**src/rtl/tuner_phy_pkg.sv**
```systemverilog
// -----------------------------------------------------------------------------
// tuner_phy_pkg
// Shared types for the tuner PHY control blocks.
//   tuner_sweep_state_e : sweep controller FSM states
//   tuner_sweep_cfg_t   : sweep configuration latched when a sweep is accepted
// The config struct is sized by TUNER_DAC_W / TUNER_SETTLE_W; the sweep
// controller's DAC_WIDTH / SETTLE_W parameters default to these values.
// -----------------------------------------------------------------------------
package tuner_phy_pkg;

   localparam int unsigned TUNER_DAC_W    = 8;
   localparam int unsigned TUNER_ADC_W    = 8;
   localparam int unsigned TUNER_SETTLE_W = 8;

   typedef enum logic [1:0] {
      StIdle   = 2'd0,
      StIssue  = 2'd1,
      StSettle = 2'd2,
      StDone   = 2'd3
   } tuner_sweep_state_e;

   typedef struct packed {
      logic [TUNER_DAC_W-1:0]    code_start;
      logic [TUNER_DAC_W-1:0]    code_end;
      logic [TUNER_DAC_W-1:0]    code_step;
      logic [TUNER_SETTLE_W-1:0] settle;
   } tuner_sweep_cfg_t;

endpackage

```
**src/rtl/tuner_sweep_search_ctrl_if.sv**
```systemverilog
// -----------------------------------------------------------------------------
// tuner_sweep_search_ctrl_if
// Tune/measure transaction port between the sweep controller (master) and
// the search-channel transaction adapter (slave).
//   txn_val        : master -> slave, transaction request
//   txn_tune_code  : master -> slave, code for the current transaction
//   txn_rdy        : slave -> master, response ready (fire = val & rdy)
//   txn_meas_power : slave -> master, measured power, valid on fire
// -----------------------------------------------------------------------------
interface tuner_sweep_search_ctrl_if #(
   parameter int unsigned DAC_WIDTH = 8,
   parameter int unsigned ADC_WIDTH = 8
);

   logic                 txn_val;
   logic [DAC_WIDTH-1:0] txn_tune_code;
   logic                 txn_rdy;
   logic [ADC_WIDTH-1:0] txn_meas_power;

   modport master (
      output txn_val,
      output txn_tune_code,
      input  txn_rdy,
      input  txn_meas_power
   );

   modport slave (
      input  txn_val,
      input  txn_tune_code,
      output txn_rdy,
      output txn_meas_power
   );

endinterface

```
**src/rtl/tuner_settle_timer.sv**
```systemverilog
// -----------------------------------------------------------------------------
// tuner_settle_timer
// Load / count-down / expire timer for the post-transaction settle window.
//   i_clk, i_rst_n : clock, async active-low reset
//   i_load         : load i_load_val (takes priority over counting)
//   i_load_val     : settle cycle count
//   i_en           : decrement while enabled (stops at zero)
//   o_expire       : count is 1, i.e. this is the last settle cycle
// -----------------------------------------------------------------------------
module tuner_settle_timer #(
   parameter int unsigned SETTLE_W = 8
) (
   input  logic                i_clk,
   input  logic                i_rst_n,
   input  logic                i_load,
   input  logic [SETTLE_W-1:0] i_load_val,
   input  logic                i_en,
   output logic                o_expire
);

   logic [SETTLE_W-1:0] cnt_q, cnt_d;

   always_comb begin
      cnt_d = cnt_q;
      if (i_load) begin
         cnt_d = i_load_val;
      end else if (i_en && (cnt_q != '0)) begin
         cnt_d = cnt_q - 1'b1;
      end
   end

   always_ff @(posedge i_clk or negedge i_rst_n) begin
      if (!i_rst_n) begin
         cnt_q <= '0;
      end else begin
         cnt_q <= cnt_d;
      end
   end

   assign o_expire = (cnt_q == SETTLE_W'(1));

endmodule

```
**src/rtl/tuner_sweep_search_ctrl.sv**
```systemverilog
// -----------------------------------------------------------------------------
// tuner_sweep_search_ctrl
// Steps the ring tune code from start to end by step, issuing one
// tune/measure transaction per point, waiting a settle window between
// points, and tracking the code with the highest measured power.
//   i_clk, i_rst_n    : clock, async active-low reset
//   i_start / i_abort : start pulse (ignored while busy) / sticky abort request
//   i_code_*          : start, end, step codes, latched at start
//   i_settle_cycles   : idle cycles after each transaction, latched at start
//   txn               : transaction port (master)
//   o_busy / o_done   : sweep in progress / one-cycle completion pulse
//   o_aborted / o_err : completion qualifiers, held until next start
//   o_peak_code/power : best point of the last sweep
//   o_num_points      : transactions completed in the last sweep
// -----------------------------------------------------------------------------
module tuner_sweep_search_ctrl
   import tuner_phy_pkg::*;
#(
   parameter int unsigned DAC_WIDTH = TUNER_DAC_W,
   parameter int unsigned ADC_WIDTH = TUNER_ADC_W,
   parameter int unsigned SETTLE_W  = TUNER_SETTLE_W
) (
   input  logic                   i_clk,
   input  logic                   i_rst_n,
   input  logic                   i_start,
   input  logic                   i_abort,
   input  logic [DAC_WIDTH-1:0]   i_code_start,
   input  logic [DAC_WIDTH-1:0]   i_code_end,
   input  logic [DAC_WIDTH-1:0]   i_code_step,
   input  logic [SETTLE_W-1:0]    i_settle_cycles,
   tuner_sweep_search_ctrl_if.master txn,
   output logic                   o_busy,
   output logic                   o_done,
   output logic                   o_aborted,
   output logic                   o_err,
   output logic [DAC_WIDTH-1:0]   o_peak_code,
   output logic [ADC_WIDTH-1:0]   o_peak_power,
   output logic [DAC_WIDTH:0]     o_num_points
);

   tuner_sweep_state_e   state_q, state_d;
   tuner_sweep_cfg_t     cfg_q, cfg_d;
   logic [DAC_WIDTH-1:0] cur_code_q, cur_code_d;
   logic [DAC_WIDTH-1:0] peak_code_q, peak_code_d;
   logic [ADC_WIDTH-1:0] peak_power_q, peak_power_d;
   logic [DAC_WIDTH:0]   num_points_q, num_points_d;
   logic                 abort_q, abort_d;
   logic                 err_q, err_d;

   logic                 busy;
   logic                 fire;
   logic                 abort_eff;
   logic [DAC_WIDTH:0]   next_code;
   logic                 timer_load;
   logic                 timer_expire;

   assign busy      = (state_q == StIssue) || (state_q == StSettle);
   assign fire      = txn.txn_val && txn.txn_rdy;
   // Abort raised this cycle counts immediately, so a SETTLE abort ends next cycle.
   assign abort_eff = abort_q || (busy && i_abort);
   // One extra bit so a step past the top of the code range never wraps.
   assign next_code = {1'b0, cur_code_q} + {1'b0, cfg_q.code_step};

   always_comb begin
      state_d      = state_q;
      cfg_d        = cfg_q;
      cur_code_d   = cur_code_q;
      peak_code_d  = peak_code_q;
      peak_power_d = peak_power_q;
      num_points_d = num_points_q;
      abort_d      = abort_q;
      err_d        = err_q;
      timer_load   = 1'b0;

      if (busy && i_abort) begin
         abort_d = 1'b1;
      end

      unique case (state_q)
         StIdle: begin
            if (i_start) begin
               cfg_d.code_start = i_code_start;
               cfg_d.code_end   = i_code_end;
               cfg_d.code_step  = i_code_step;
               cfg_d.settle     = i_settle_cycles;
               peak_power_d     = '0;
               peak_code_d      = i_code_start;
               num_points_d     = '0;
               abort_d          = 1'b0;
               err_d            = 1'b0;
               cur_code_d       = i_code_start;
               if ((i_code_step == '0) || (i_code_start > i_code_end)) begin
                  err_d   = 1'b1;
                  state_d = StDone;
               end else begin
                  state_d = StIssue;
               end
            end
         end
         StIssue: begin
            if (fire) begin
               num_points_d = num_points_q + 1'b1;
               // Strict compare: the lowest code wins ties.
               if (txn.txn_meas_power > peak_power_q) begin
                  peak_power_d = txn.txn_meas_power;
                  peak_code_d  = cur_code_q;
               end
               if ((next_code > {1'b0, cfg_q.code_end}) || abort_eff) begin
                  state_d = StDone;
               end else begin
                  cur_code_d = next_code[DAC_WIDTH-1:0];
                  if (cfg_q.settle != '0) begin
                     timer_load = 1'b1;
                     state_d    = StSettle;
                  end
               end
            end
         end
         StSettle: begin
            if (abort_eff) begin
               state_d = StDone;
            end else if (timer_expire) begin
               state_d = StIssue;
            end
         end
         StDone: begin
            state_d = StIdle;
         end
         default: begin
            state_d = StIdle;
         end
      endcase
   end

   always_ff @(posedge i_clk or negedge i_rst_n) begin
      if (!i_rst_n) begin
         state_q      <= StIdle;
         cfg_q        <= '0;
         cur_code_q   <= '0;
         peak_code_q  <= '0;
         peak_power_q <= '0;
         num_points_q <= '0;
         abort_q      <= 1'b0;
         err_q        <= 1'b0;
      end else begin
         state_q      <= state_d;
         cfg_q        <= cfg_d;
         cur_code_q   <= cur_code_d;
         peak_code_q  <= peak_code_d;
         peak_power_q <= peak_power_d;
         num_points_q <= num_points_d;
         abort_q      <= abort_d;
         err_q        <= err_d;
      end
   end

   tuner_settle_timer #(
      .SETTLE_W (SETTLE_W)
   ) u_settle_timer (
      .i_clk      (i_clk),
      .i_rst_n    (i_rst_n),
      .i_load     (timer_load),
      .i_load_val (cfg_q.settle),
      .i_en       (state_q == StSettle),
      .o_expire   (timer_expire)
   );

   // Decoded straight from state so an async reset drops val immediately.
   assign txn.txn_val       = (state_q == StIssue);
   assign txn.txn_tune_code = cur_code_q;
   assign o_busy            = busy;
   assign o_done            = (state_q == StDone);
   assign o_aborted         = abort_q;
   assign o_err             = err_q;
   assign o_peak_code       = peak_code_q;
   assign o_peak_power      = peak_power_q;
   assign o_num_points      = num_points_q;

endmodule

```
**src/flat_wrapper.sv**
```systemverilog
// flat-port wrapper written by rule: the top's interface ports become plain ports
module tuner_sweep_search_ctrl_flat import tuner_phy_pkg::*;
#(
   parameter int unsigned DAC_WIDTH = TUNER_DAC_W,
   parameter int unsigned ADC_WIDTH = TUNER_ADC_W,
   parameter int unsigned SETTLE_W  = TUNER_SETTLE_W
)
  (i_clk, i_rst_n, i_start, i_abort, i_code_start, i_code_end, i_code_step, i_settle_cycles, o_busy, o_done, o_aborted, o_err, o_peak_code, o_peak_power, o_num_points, txn_txn_val, txn_txn_tune_code, txn_txn_rdy, txn_txn_meas_power);
  tuner_sweep_search_ctrl_if #(.DAC_WIDTH(DAC_WIDTH), .ADC_WIDTH(ADC_WIDTH)) txn_i ();
  input  logic i_clk;
  input  logic i_rst_n;
  input  logic i_start;
  input  logic i_abort;
  input  logic [DAC_WIDTH-1:0] i_code_start;
  input  logic [DAC_WIDTH-1:0] i_code_end;
  input  logic [DAC_WIDTH-1:0] i_code_step;
  input  logic [SETTLE_W-1:0] i_settle_cycles;
  output logic o_busy;
  output logic o_done;
  output logic o_aborted;
  output logic o_err;
  output logic [DAC_WIDTH-1:0] o_peak_code;
  output logic [ADC_WIDTH-1:0] o_peak_power;
  output logic [DAC_WIDTH:0] o_num_points;
  output wire logic [$bits(txn_i.txn_val)-1:0] txn_txn_val;
  output wire logic [$bits(txn_i.txn_tune_code)-1:0] txn_txn_tune_code;
  input wire logic [$bits(txn_i.txn_rdy)-1:0] txn_txn_rdy;
  input wire logic [$bits(txn_i.txn_meas_power)-1:0] txn_txn_meas_power;
  assign txn_txn_val = txn_i.txn_val;
  assign txn_txn_tune_code = txn_i.txn_tune_code;
  assign txn_i.txn_rdy = txn_txn_rdy;
  assign txn_i.txn_meas_power = txn_txn_meas_power;
  tuner_sweep_search_ctrl #(.DAC_WIDTH(DAC_WIDTH), .ADC_WIDTH(ADC_WIDTH), .SETTLE_W(SETTLE_W)) u_core (.i_clk(i_clk), .i_rst_n(i_rst_n), .i_start(i_start), .i_abort(i_abort), .i_code_start(i_code_start), .i_code_end(i_code_end), .i_code_step(i_code_step), .i_settle_cycles(i_settle_cycles), .txn(txn_i), .o_busy(o_busy), .o_done(o_done), .o_aborted(o_aborted), .o_err(o_err), .o_peak_code(o_peak_code), .o_peak_power(o_peak_power), .o_num_points(o_num_points));
endmodule
```
**config.mk**
```make
export PLATFORM = ihp-sg13g2
export DESIGN_NAME = tuner_sweep_search_ctrl_flat
export DESIGN_NICKNAME = d
export VERILOG_FILES = /design/src/rtl/tuner_phy_pkg.sv /design/src/rtl/tuner_sweep_search_ctrl_if.sv /design/src/rtl/tuner_settle_timer.sv /design/src/rtl/tuner_sweep_search_ctrl.sv /design/src/flat_wrapper.sv
export SDC_FILE = /design/constraint.sdc
export NUM_CORES = 1
export LEC_CHECK = 0
export BUFFER_PORTS_ARGS = -buffer_cell sg13g2_buf_2
export CAP_MARGIN = 20
export CORE_MARGIN = 17
export CORE_UTILIZATION = 52
export DETAILED_ROUTE_END_ITERATION = 6
export GPL_TIMING_DRIVEN = 0
export PLACE_DENSITY = 0.87
export SLEW_MARGIN = 20
export SYNTH_ARGS = -nofsm -noshare
export SYNTH_HDL_FRONTEND = slang
export SYNTH_HIERARCHICAL = 1
export SYNTH_SLANG_ARGS = --single-unit
```
**constraint.sdc**
```tcl
create_clock -name i_clk -period 2.1 [get_ports i_clk]
set_input_delay 0.21 -clock i_clk [delete_from_list [all_inputs] [get_ports i_clk]]
set_output_delay 0.21 -clock i_clk [all_outputs]
set_load 0.03 [all_outputs]
```
Word-level counts from Yosys, hierarchy flattened
Index checks and enable logic that the tools add are counted.
{ "word_totals": {"reg_bits": 69, "output_inout_bits": 38, "elab_cells": 77, "inputBits": 45} }
{ "op_classes": {"muxes": 32, "n_addsub": 3, "n_reduce_logical": 18, "eq_ne": 10, "magnitude_cmp": 3} }
{ "ops": {"columns": ["operator", "count"], "rows": [
  ["$mux W8", 10],
  ["$pmux W8 S2", 3],
  ["$mux W9", 2],
  ["$pmux W9 S2", 1],
  ["$gt A8 B8 Y1", 2],
  ["$reduce_bool A8 Y1", 2],
  ["$mux W2", 7],
  ["$reduce_and A4 Y1", 3],
  ["$add A8 B8 Y9", 1],
  ["$add A9 B1 Y9 const B", 1],
  ["$gt A9 B8 Y1", 1],
  ["$eq A8 B1 Y1 const B", 1],
  ["$logic_not A8 Y1", 1],
  ["$mux W1", 8],
  ["$ne A2 B2 Y1 const B", 4],
  ["$pmux W2 S4", 1],
  ["$sub A8 B1 Y8 const B", 1],
  ["$eq A2 B2 Y1 const B", 2],
  ["$logic_or A1 B1 Y1", 4],
  ["$reduce_bool A2 Y1", 2],
  ["$logic_and A1 B1 Y1", 3],
  ["$ne A3 B1 Y1 const B", 1],
  ["$ne A3 B3 Y1 const B", 1],
  ["$reduce_and A3 Y1", 1],
  ["other kinds (3)", 3]
]} }

Depth between registers and ports, before layout
Gate-level depths: netlist (run 1).
{ "logic_depth": {"depth_word": 9, "depth_mapped": 14, "ltp_nobuf": 12} }

Hierarchy
The synthesis (run 1) kept the hierarchy.
{ "by_module_without_submodules": {"columns": ["mod", "area_per_inst_um2", "cells_per_inst", "instances", "seq_area_each_um2"], "rows": [
  ["tuner_sweep_search_ctrl", 6874.1, 438, 1, 2988.3],
  ["tuner_settle_timer", 903.5, 52, 1, 391.9]
]} }

Worst setup path before layout (run 1)
OpenSTA, ideal clock, no wires.
{ "synth_timing": {"path_type": "register to register", "startpoint": "reg u_core.cur_code_q[0], in the netlist u_core/txn.txn_tune_code[0]", "endpoint": "reg u_core.u_settle_timer.cnt_q[2]", "required_ns": 1.978, "arrival_time_ns": 2.152, "path_slack_ns": -0.174, "synth_period_minus_slack_ns": 2.274, "setup_time_ns": 0.122, "path_buffers": 2, "stages_incl_launch_ff": 14, "path_cell_list": "dfrbpq_1 buf_16 a21o_2 a221oi_1 o21ai_1 nand2_2 a221oi_1 a21oi_2 o21ai_1 a221oi_1 o21ai_1 and4_1 buf_1 mux2_1"} }
{ "synth_via": {"elab_chain_cells": 7, "elab_cells_between_ends": 8, "cone_classes": "1 x add/sub; 1 x order compare; 4 x mux; 2 x reduce/logical"} }
{ "synth_lines": {"columns": ["item", "line", "text"], "rows": [
  ["start, declared", "tuner_sweep_search_ctrl.sv:43", "logic [DAC_WIDTH-1:0] cur_code_q, cur_code_d;"],
  ["start signal, assigned", "tuner_sweep_search_ctrl.sv:148", "cur_code_q <= cur_code_d;"],
  ["$add A8 B8 Y9 (*)", "tuner_sweep_search_ctrl.sv:62", "assign next_code = {1'b0, cur_code_q} + {1'b0, cfg_q.code_step};"],
  ["$gt A9 B8 Y1 (*)", "tuner_sweep_search_ctrl.sv:108", "if ((next_code > {1'b0, cfg_q.code_end}) || abort_eff) begin"],
  ["$logic_or A1 B1 Y1 (*)", "tuner_sweep_search_ctrl.sv:108", null],
  ["$mux W1 (*)", "tuner_sweep_search_ctrl.sv:108", null],
  ["$mux W1 (*)", "tuner_sweep_search_ctrl.sv:101", "if (fire) begin"],
  ["$mux W1 (*)", "tuner_sweep_search_ctrl.sv:79", "unique case (state_q)"],
  ["net u_core.timer_load", "tuner_sweep_search_ctrl.sv:54", "logic timer_load;"],
  ["$mux W8 or $reduce_bool A2 Y1 (tied branches)", null, null],
  ["end signal, assigned", "tuner_settle_timer.sv:36", "cnt_q <= cnt_d;"],
  ["end, declared", "tuner_settle_timer.sv:21", "logic [SETTLE_W-1:0] cnt_q, cnt_d;"]
]} }
Mark *: on every way through the listed nets, which the timed path passes. The rest lies on a longest branch.
A chain may end at the register's enable or synchronous reset.

Worst setup path in the final report (run 1)
{ "layout_timing": {"startpoint": "reg u_core/cfg_q[8] (netlist name)", "endpoint": "reg u_core.u_settle_timer.cnt_q[1]"} }
{ "layout_via": {"elab_chain_cells": 7, "elab_cells_between_ends": 8, "cone_classes": "1 x add/sub; 1 x order compare; 4 x mux; 2 x reduce/logical"} }
{ "layout_lines": {"columns": ["item", "line", "text"], "rows": [
  ["start, declared", "tuner_sweep_search_ctrl.sv:42", "tuner_sweep_cfg_t cfg_q, cfg_d;"],
  ["start signal, assigned", "tuner_sweep_search_ctrl.sv:147", "cfg_q <= cfg_d;"],
  ["$add A8 B8 Y9 (*)", "tuner_sweep_search_ctrl.sv:62", null],
  ["$gt A9 B8 Y1 (*)", "tuner_sweep_search_ctrl.sv:108", null],
  ["$logic_or A1 B1 Y1 (*)", "tuner_sweep_search_ctrl.sv:108", null],
  ["$mux W1 (*)", "tuner_sweep_search_ctrl.sv:108", null],
  ["$mux W1 (*)", "tuner_sweep_search_ctrl.sv:101", null],
  ["$mux W1 (*)", "tuner_sweep_search_ctrl.sv:79", null],
  ["net u_core.timer_load", "tuner_sweep_search_ctrl.sv:54", null],
  ["$mux W8 or $reduce_bool A2 Y1 (tied branches)", null, null]
]} }
Marked as above.

==> out/qor.txt, run 1 <==
YOSYS
-------------------------------------------------------------------------------------------------
Number of distinct library cell variants in the gate-level netlist after synthesis             40
Synthesized-area fraction occupied by and/or/nand/nor cells                                20.06%
Top cells by area, synth                                                             sg13g2_dfrbpq_1, sg13g2_mux2_1, sg13g2_o21ai_1
Sequential fraction of the synthesis area                                                  43.46%
Main combinational cell family by area after synthesis                               simple AND/OR/NAND/NOR gates
Syn. warnings                                                                                   5
Area of the mapped netlist                                                               7778 um2
Xor and xnor area share after synthesis                                                    4.106%
Number of synthesized register bits                                                            69
Most instantiated library cell after synthesis                                       sg13g2_dfrbpq_1
Cells after Synth                                                                             490
Syn Area/Cell                                                                           15.87 um2
Complex-gate fraction of the synthesized area                                              16.97%
List of most frequent post-synthesis cells                                           sg13g2_dfrbpq_1, sg13g2_o21ai_1, sg13g2_nor2_1
Net Count, Synth                                                                              535
Synth top area share                                                                       43.46%
Proportion of synthesized area in mux cells                                                6.532%
Leading area contributor after synthesis                                             sg13g2_dfrbpq_1
Primary FF master, synth                                                             sg13g2_dfrbpq_1

DETAILED ROUTING
-------------------------------------------------------------------------------------------------
Vias post-DR                                                                                4,357
DRC marker count from the first detailed-route iteration                                      417
Vias/cell                                                                                   6.493
Number of optimization iterations in the first detailed-route pass                              5
Final routed wire length divided by cell count                                           27.06 um
DRC violation count after routing                                                               0
Total wire length after detailed routing                                                18,160 um
Post-route ant nets                                                                             0

FLOORPLAN
-------------------------------------------------------------------------------------------------
Die Span Y                                                                               156.3 um
Initial Utilization                                                                        54.45%
Floorplan row count                                                                            31
Core Region                                                                            14,290 um2
Die area                                                                               24,430 um2
Number of tap cells added at floorplan                                                          0
Num ports                                                                                      83
Die extent in x                                                                          156.3 um

CTS
-------------------------------------------------------------------------------------------------
Latest clock arrival within the worst-skew pair                                           0.34 ns
Deepest level of the CTS H-tree                                                                 4
Total clock buffers created by CTS                                                             17
Clock tree from TritonCTS                                                                    done
Clock slew at the register clock pins of the worst setup and hold paths                   0.03 ns
Root cell of the clock tree                                                          sg13g2_buf_4
Max Buffers Root-to-Sink                                                                        2
Total number of clock tree sinks                                                               69

SETUP PATH
-------------------------------------------------------------------------------------------------
Beginning of the worst register-to-register path                                     u_core/cfg_q[8]
Crit path from                                                                       u_core/cfg_q[8]
Number of buffer and inverter stages on the critical path                                       6
Slowest stage cell on the critical path                                              sg13g2_a221oi_1
Endpoint arrival time on the critical path                                                2.63 ns
Cell type group with the largest total delay on the critical path                    compound AO/OA/AOI/OAI gates
Startpoint kind of the worst setup timing path                                               flop
Crit Path Max Fanout                                                                            8
Data required time at the worst endpoint                                                  2.31 ns
Crit path cell chain                                                                 buf_8 -> a21o_2 -> a221oi_1 -> o21ai_1 -> nand2_2 -> a221oi_1 -> buf_2 -> nor3_2 -> o21ai_1 -> buf_2 -> buf_1 -> a221oi_1 -> o21ai_1 -> and4_2 -> buf_8 -> buf_16 -> a21oi_1 -> a22oi_1
Delay of the slowest cell on the worst path                                               0.27 ns
Capturing element type of the critical path                                                  flop
Critical path start-end classification                                               flop to flop

PLACE
-------------------------------------------------------------------------------------------------
Quantity of I/O buffers inserted on ports                                                      82
DP Wirelength                                                                           13,300 um
Placed cell areas                                                                        8744 um2
Cell count after placement                                                                    600
DP Worst Slack                                                                         -0.6205 ns
Final weighted congestion in routability-driven placement                                  0.5393

TIMING
-------------------------------------------------------------------------------------------------
Pins over their fanout limit                                                                    1
Highest Clock Rate                                                                      413.1 MHz
Transition at the pin with the smallest max-transition slack                            0.3211 ns
Clock skew                                                                            0.005002 ns
Max-slew violation total from the final report                                                  0
Unrepaired setup endpoints after global routing                                              true
Normalized max-slew margin                                                                 87.20%
Final setup margin                                                                     -0.3210 ns
Final Hold Fails                                                                                0
Minimum period implied by the final worst setup slack                                    2.421 ns
Ratio of final minimum period to clock period                                              115.3%
Number of endpoints failing setup at the final stage                                           18

POWER AND IR DROP
-------------------------------------------------------------------------------------------------
IR drop worst, VDD                                                                      0.01139 V
Lkg Pwr                                                                                  362.9 nW
Total Power                                                                              7.638 mW
Power per Cell Area                                                                  795.3 nW/um2

RUN STATUS
-------------------------------------------------------------------------------------------------
Outcome                                                                              finished with violations
Violated checks                                                                      fanout limit, setup timing

FINAL LAYOUT
-------------------------------------------------------------------------------------------------
Fin util                                                                                   67.22%
Synth-to-layout area growth                                                                23.47%
Post-layout instance area                                                                9604 um2
Number of nets in the layout                                                                  707
Share of final-layout standard cells stronger than drive strength 1                        23.40%
Final standard cell count with taps included and fillers excluded                             671
Antenna Diode Count                                                                             0

HOLD PATH
-------------------------------------------------------------------------------------------------
Path type of the worst min-delay path                                                input pin to flop
Worst hold start                                                                     i_code_end[4]

GRT
-------------------------------------------------------------------------------------------------
Overall Global Routing Usage                                                               9.950%
Vias in the first global route                                                              4,261
Maximum number of pins on one net before global-route repair                                   17
Total grt overflow                                                                              0
Wire length of the first global-routing pass                                            27,500 um
Number of antenna violations at the first check in global routing                               0

RUN
-------------------------------------------------------------------------------------------------
Max-Cap Viols                                                                                   0

==> kinds of logic after synthesis <==
kind of cell / count (synthesis)
muxes: 28
and+or+nand+nor: 174
buffers and inverters: 69
AOI/OAI and AO/OA: 128
DFF: 69
xor gates and xnor gates: 22
==> stage by stage <==
step                      hold WS [ns]  setup TNS, ns
after global routing           0.02560         -6.304
final                          0.04407         -4.344
after detailed placement        0.2916         -5.238
after floorplan                 0.2769              0
after global placement          0.2903         -1.443
after CTS                      0.03489        -0.6014
==> report_power, final <==
group	internal, mW	total, mW	switching [mW]
sequential	2.54	2.81	0.273
clock	0.590	0.981	0.392
combinational	1.73	3.85	2.12
total	4.85	7.64	2.78
==> area by class of cell <==
| cell class | instances | area [um2] |
|---|---|---|
| Buffer | 27 | 395.5 |
| Inverter | 40 | 219.5 |
| Sequential cell | 69 | 3387 |
| Clock buffer | 17 | 391.9 |
| Multi-Input combinational cell | 352 | 3749 |
| Clock inverter | 11 | 59.88 |
| Fill cell | 681 | 4683 |
| Timing Repair Buffer | 155 | 1401 |
==> timing repair <==
item                                    CTS  global route
endpoints found under the setup margin   18            19
hold buffers                              0             0
gates resized for setup                  15            11
setup buffers                            31            18
pin swaps                                28            28
==> flip-flops by register name, summed over array words and instances, names as in the netlist <==
signal,cells
u_core/cfg_q,24
u_core/o_num_points,9
u_core/o_peak_code,8
u_core/o_peak_power,8
u_core/txn.txn_tune_code,8
u_core/u_settle_timer/cnt_q,8
u_core/state_q,2
u_core/o_aborted,1
u_core/o_err,1
==> cell usage in the layout, fill, tap and decap left out, types with 9 or more instances in the layout <==
cell type / instances
sg13g2_o21ai_1: 53
sg13g2_nand2b_1: 20
sg13g2_and2_1: 9
sg13g2_nand3_1: 9
sg13g2_a22oi_1: 20
sg13g2_nor2_1: 44
sg13g2_nand2_1: 43
sg13g2_buf_8: 26
sg13g2_mux2_1: 28
sg13g2_buf_2: 93
sg13g2_buf_1: 72
sg13g2_nor2b_1: 9
sg13g2_a221oi_1: 13
sg13g2_inv_1: 50
sg13g2_xnor2_1: 11
sg13g2_xor2_1: 11
sg13g2_a21oi_1: 27
sg13g2_dfrbpq_1: 65
==> final timing paths <==
kind | endpoint | slack [ns] | cells past startpoint
setup reg to reg | u_core/u_settle_timer/cnt_q[1] | -0.32 | 18
min in group asynchronous | u_core/txn.txn_tune_code[2] | 0.33 | 2
setup / recovery | u_core/u_settle_timer/cnt_q[1] | -0.32 | 18
hold / removal | u_core/cfg_q[20] | 0.04 | 3
hold reg to reg | u_core/o_peak_code[4] | 0.30 | 2
max in group asynchronous | u_core/o_peak_code[3] | 1.23 | 4
==> worst reg2reg max path: cells and delay by family (launching register included) <==
family	cells	stage delay (ns)
flops	1	0.18
buf+inv	6	0.50
simple gates	3	0.35
compound gates	9	1.26
==> per-layer routing <==
layer / vias up / routed length (um) / GRT usage [%]
Metal4: 7 / 1552 / 0.8935
Metal2: 1992 / 8921 / 25.07
Metal3: 263 / 7610 / 15.02
Metal1: 2095 / - / -
Metal5: - / 73 / 0
(Power assumes the default switching activity.)
==> run 2, diff against run 1 <==
--- a/config.mk
+++ b/config.mk
@@ -7,8 +7,10 @@
 export LEC_CHECK = 0
 export BUFFER_PORTS_ARGS = -buffer_cell sg13g2_buf_2
 export CAP_MARGIN = 20
+export CELL_PAD_IN_SITES_DETAIL_PLACEMENT = 1
+export CELL_PAD_IN_SITES_GLOBAL_PLACEMENT = 1
 export CORE_MARGIN = 17
-export CORE_UTILIZATION = 52
+export CORE_UTILIZATION = 41
 export DETAILED_ROUTE_END_ITERATION = 6
 export GPL_TIMING_DRIVEN = 0
 export PLACE_DENSITY = 0.87
==> out/qor.txt, run 2 (same netlist as run 1, synthesis figures left out) <==
GRT
--------------------------------------------------------------------------------------
Number of antenna violations at the first check in global routing                    0   unchanged
Total grt overflow                                                                   0   unchanged
Vias in the first global route                                                   4,456   +4.6%
Wire length of the first global-routing pass                                 31,630 um   +15%
Overall Global Routing Usage                                                    9.590%   -0.36 points
Maximum number of pins on one net before global-route repair                        17   unchanged

FLOORPLAN
--------------------------------------------------------------------------------------
Initial Utilization                                                             42.83%   -12 points
Die area                                                                    29,490 um2   +21%
Num ports                                                                           83   unchanged
Die Span Y                                                                    171.7 um   +9.9%
Core Region                                                                 18,160 um2   +27%
Number of tap cells added at floorplan                                               0   unchanged
Die extent in x                                                               171.7 um   +9.9%
Floorplan row count                                                                 35   +13%

TIMING
--------------------------------------------------------------------------------------
Post-route worst hold slack                                                 0.05428 ns   +0.01021 ns
Setup_tns                                                                    -3.067 ns   +1.277 ns
Minimum period implied by the final worst setup slack                         2.360 ns   -0.06136 ns
Final setup margin                                                          -0.2596 ns   +0.06136 ns
Max-slew violation total from the final report                                       0   unchanged
Final Hold Fails                                                                     0   unchanged
Pins over their fanout limit                                                         1   unchanged
Transition at the pin with the smallest max-transition slack                 0.3309 ns   +0.009837 ns
Clock skew                                                                 0.004086 ns   -0.0009163 ns
Unrepaired setup endpoints after global routing                                   true
Normalized max-slew margin                                                      86.80%   -0.39 points
Ratio of final minimum period to clock period                                   112.4%   -2.9 points
Highest Clock Rate                                                           423.8 MHz   +2.6%
Number of endpoints failing setup at the final stage                                18   unchanged

SETUP PATH
--------------------------------------------------------------------------------------
Crit path cell chain                                                      buf_8 -> a21o_2 -> a221oi_1 -> o21ai_1 -> nand2_2 -> a221oi_1 -> buf_2 -> nor3_2 -> o21ai_1 -> buf_2 -> a221oi_1 -> o21ai_1 -> and4_2 -> buf_4 -> buf_8 -> nand2b_1 -> o21ai_1
Number of buffer and inverter stages on the critical path                            5   -1
Capturing element type of the critical path                                       flop
Crit Path Max Fanout                                                                 6   -2
Data required time at the worst endpoint                                       2.30 ns   about the same
Cell occurring most often along the worst timing path                     sg13g2_o21ai_1
Startpoint kind of the worst setup timing path                                    flop
Cell type group with the largest total delay on the critical path         compound AO/OA/AOI/OAI gates
Endpoint arrival time on the critical path                                     2.56 ns   -0.07 ns
Slowest stage cell on the critical path                                   sg13g2_a221oi_1
Delay of the slowest cell on the worst path                                    0.23 ns   -0.04 ns
Critical path start-end classification                                    flop to flop

DETAILED ROUTING
--------------------------------------------------------------------------------------
Final routed wire length divided by cell count                                31.70 um   +17%
DRC marker count from the first detailed-route iteration                           329   -21%
Total wire length after detailed routing                                     21,810 um   +20%
Number of optimization iterations in the first detailed-route pass                   4   -1
Post-route ant nets                                                                  0   unchanged
Vias post-DR                                                                     4,466   +2.5%
Vias/cell                                                                        6.491   about the same
DRC violation count after routing                                                    0   unchanged

FINAL LAYOUT
--------------------------------------------------------------------------------------
Max reg flops                                                                       24   unchanged
Number of nets in the layout                                                       724   +2.4%
Synth-to-layout area growth                                                     25.66%
Fin util                                                                        53.82%   -13 points
Commonest cells after routing, fill and taps aside                        sg13g2_buf_2, sg13g2_buf_1, sg13g2_dfrbpq_1
Share of final-layout standard cells stronger than drive strength 1             23.69%   +0.29 points
Final standard cell count with taps included and fillers excluded                  688   +2.5%
Register with the highest flop count                                      u_core/cfg_q
Commonest non-fill, non-tap cell in the layout                            sg13g2_buf_2
Filler cell count in the final layout                                            1,264   +86%
Antenna Diode Count                                                                  0   unchanged

RUN
--------------------------------------------------------------------------------------
Max-Cap Viols                                                                        0   unchanged

CTS
--------------------------------------------------------------------------------------
Root cell of the clock tree                                               sg13g2_buf_4
Total of hold buffers inserted after clock tree synthesis                            0   unchanged
Latest clock arrival within the worst-skew pair                                0.33 ns   about the same
Clock tree from TritonCTS                                                         done
Total number of clock tree sinks                                                    69   unchanged
Total clock buffers created by CTS                                                  17   unchanged
Max Buffers Root-to-Sink                                                             2   unchanged
Deepest level of the CTS H-tree                                                      4   unchanged
Clock slew at the register clock pins of the worst setup and hold paths        0.04 ns   about the same

PLACE
--------------------------------------------------------------------------------------
DP Worst Slack                                                              -0.7052 ns   -0.08466 ns
Final weighted congestion in routability-driven placement                       0.5209   -3.4%
Quantity of I/O buffers inserted on ports                                           82   unchanged
DP Wirelength                                                                15,380 um   +16%
Cell count after placement                                                         601   +0.17%

RUN STATUS
--------------------------------------------------------------------------------------
Outcome                                                                   finished with violations
Violated checks                                                           fanout limit, setup timing

POWER AND IR DROP
--------------------------------------------------------------------------------------
Power per Cell Area                                                       814.2 nW/um2   +2.4%
IR drop worst, VDD                                                           0.02216 V   +95%
Lkg Pwr                                                                       511.0 nW   +41%

HOLD PATH
--------------------------------------------------------------------------------------
Path type of the worst min-delay path                                     input pin to flop

-- run 2: per-stage QoR --
step,power [mW],cell area [um2]
2_1_floorplan,5.171,7796
3_3_place_gp,5.908,8540
3_5_place_dp,6.131,8751
4_1_cts,7.574,9600
5_1_grt,8.385,9774
6_report,7.959,9774
-- run 2: final timing paths --
check / to / cells past startpoint / from / slack [ns]
worst min-delay path: u_core/cfg_q[22] / 3 / i_code_end[6] / 0.05
worst max register to register: u_core/u_settle_timer/cnt_q[7] / 17 / u_core/cfg_q[8] / -0.26
worst max-delay path: u_core/u_settle_timer/cnt_q[7] / 17 / u_core/cfg_q[8] / -0.26
max in group asynchronous: u_core/cfg_q[9] / 4 / i_rst_n / 1.28
worst min register to register: u_core/o_peak_code[3] / 2 / u_core/o_peak_code[3] / 0.31
min in group asynchronous: u_core/txn.txn_tune_code[2] / 2 / i_rst_n / 0.24
-- run 2: power breakdown --
part | total [mW] | internal, mW | switching, mW
clock network | 0.985 | 0.589 | 0.396
logic | 4.12 | 1.83 | 2.29
registers | 2.85 | 2.54 | 0.313
-- run 2: worst register-to-register path, stage delays in order (launching register included) --
cell and delay, ns:
sg13g2_dfrbpq_1 0.18, sg13g2_buf_8 0.08, sg13g2_a21o_2 0.14, sg13g2_a221oi_1 0.23, sg13g2_o21ai_1 0.17, sg13g2_nand2_2 0.07
sg13g2_a221oi_1 0.08, sg13g2_buf_2 0.11, sg13g2_nor3_2 0.11, sg13g2_o21ai_1 0.12, sg13g2_buf_2 0.11, sg13g2_a221oi_1 0.15
sg13g2_o21ai_1 0.17, sg13g2_and4_2 0.17, sg13g2_buf_4 0.08, sg13g2_buf_8 0.07, sg13g2_nand2b_1 0.11, sg13g2_o21ai_1 0.10
-- run 2: routing by layer --
metal	vias to the layer above	wire length (um)	global-route usage, %
Metal1	2132	-	-
Metal2	2119	11380	24.84
Metal3	212	8858	14.08
Metal4	3	1540	0.7233
Metal5	-	26	0
-- run 2: what timing repair did --
item	4_1_cts	5_1_grt
resized for setup	21	16
setup endpoints to repair	18	20
setup buffers	43	27
pin swaps	27	36
-- run 2: cell type report --
| type | count | area (um2) | area share, % |
|---|---|---|---|
| sequential | 69 | 3389 | 34.68 |
| clock inverter | 11 | 59.88 | 0.6126 |
| multi-input combinational | 352 | 3772 | 38.59 |
| timing repair buffer | 174 | 1584 | 16.21 |
| buffer | 25 | 357.4 | 3.657 |
| inverter | 40 | 219.5 | 2.246 |
| clock buffer | 17 | 391.9 | 4.010 |
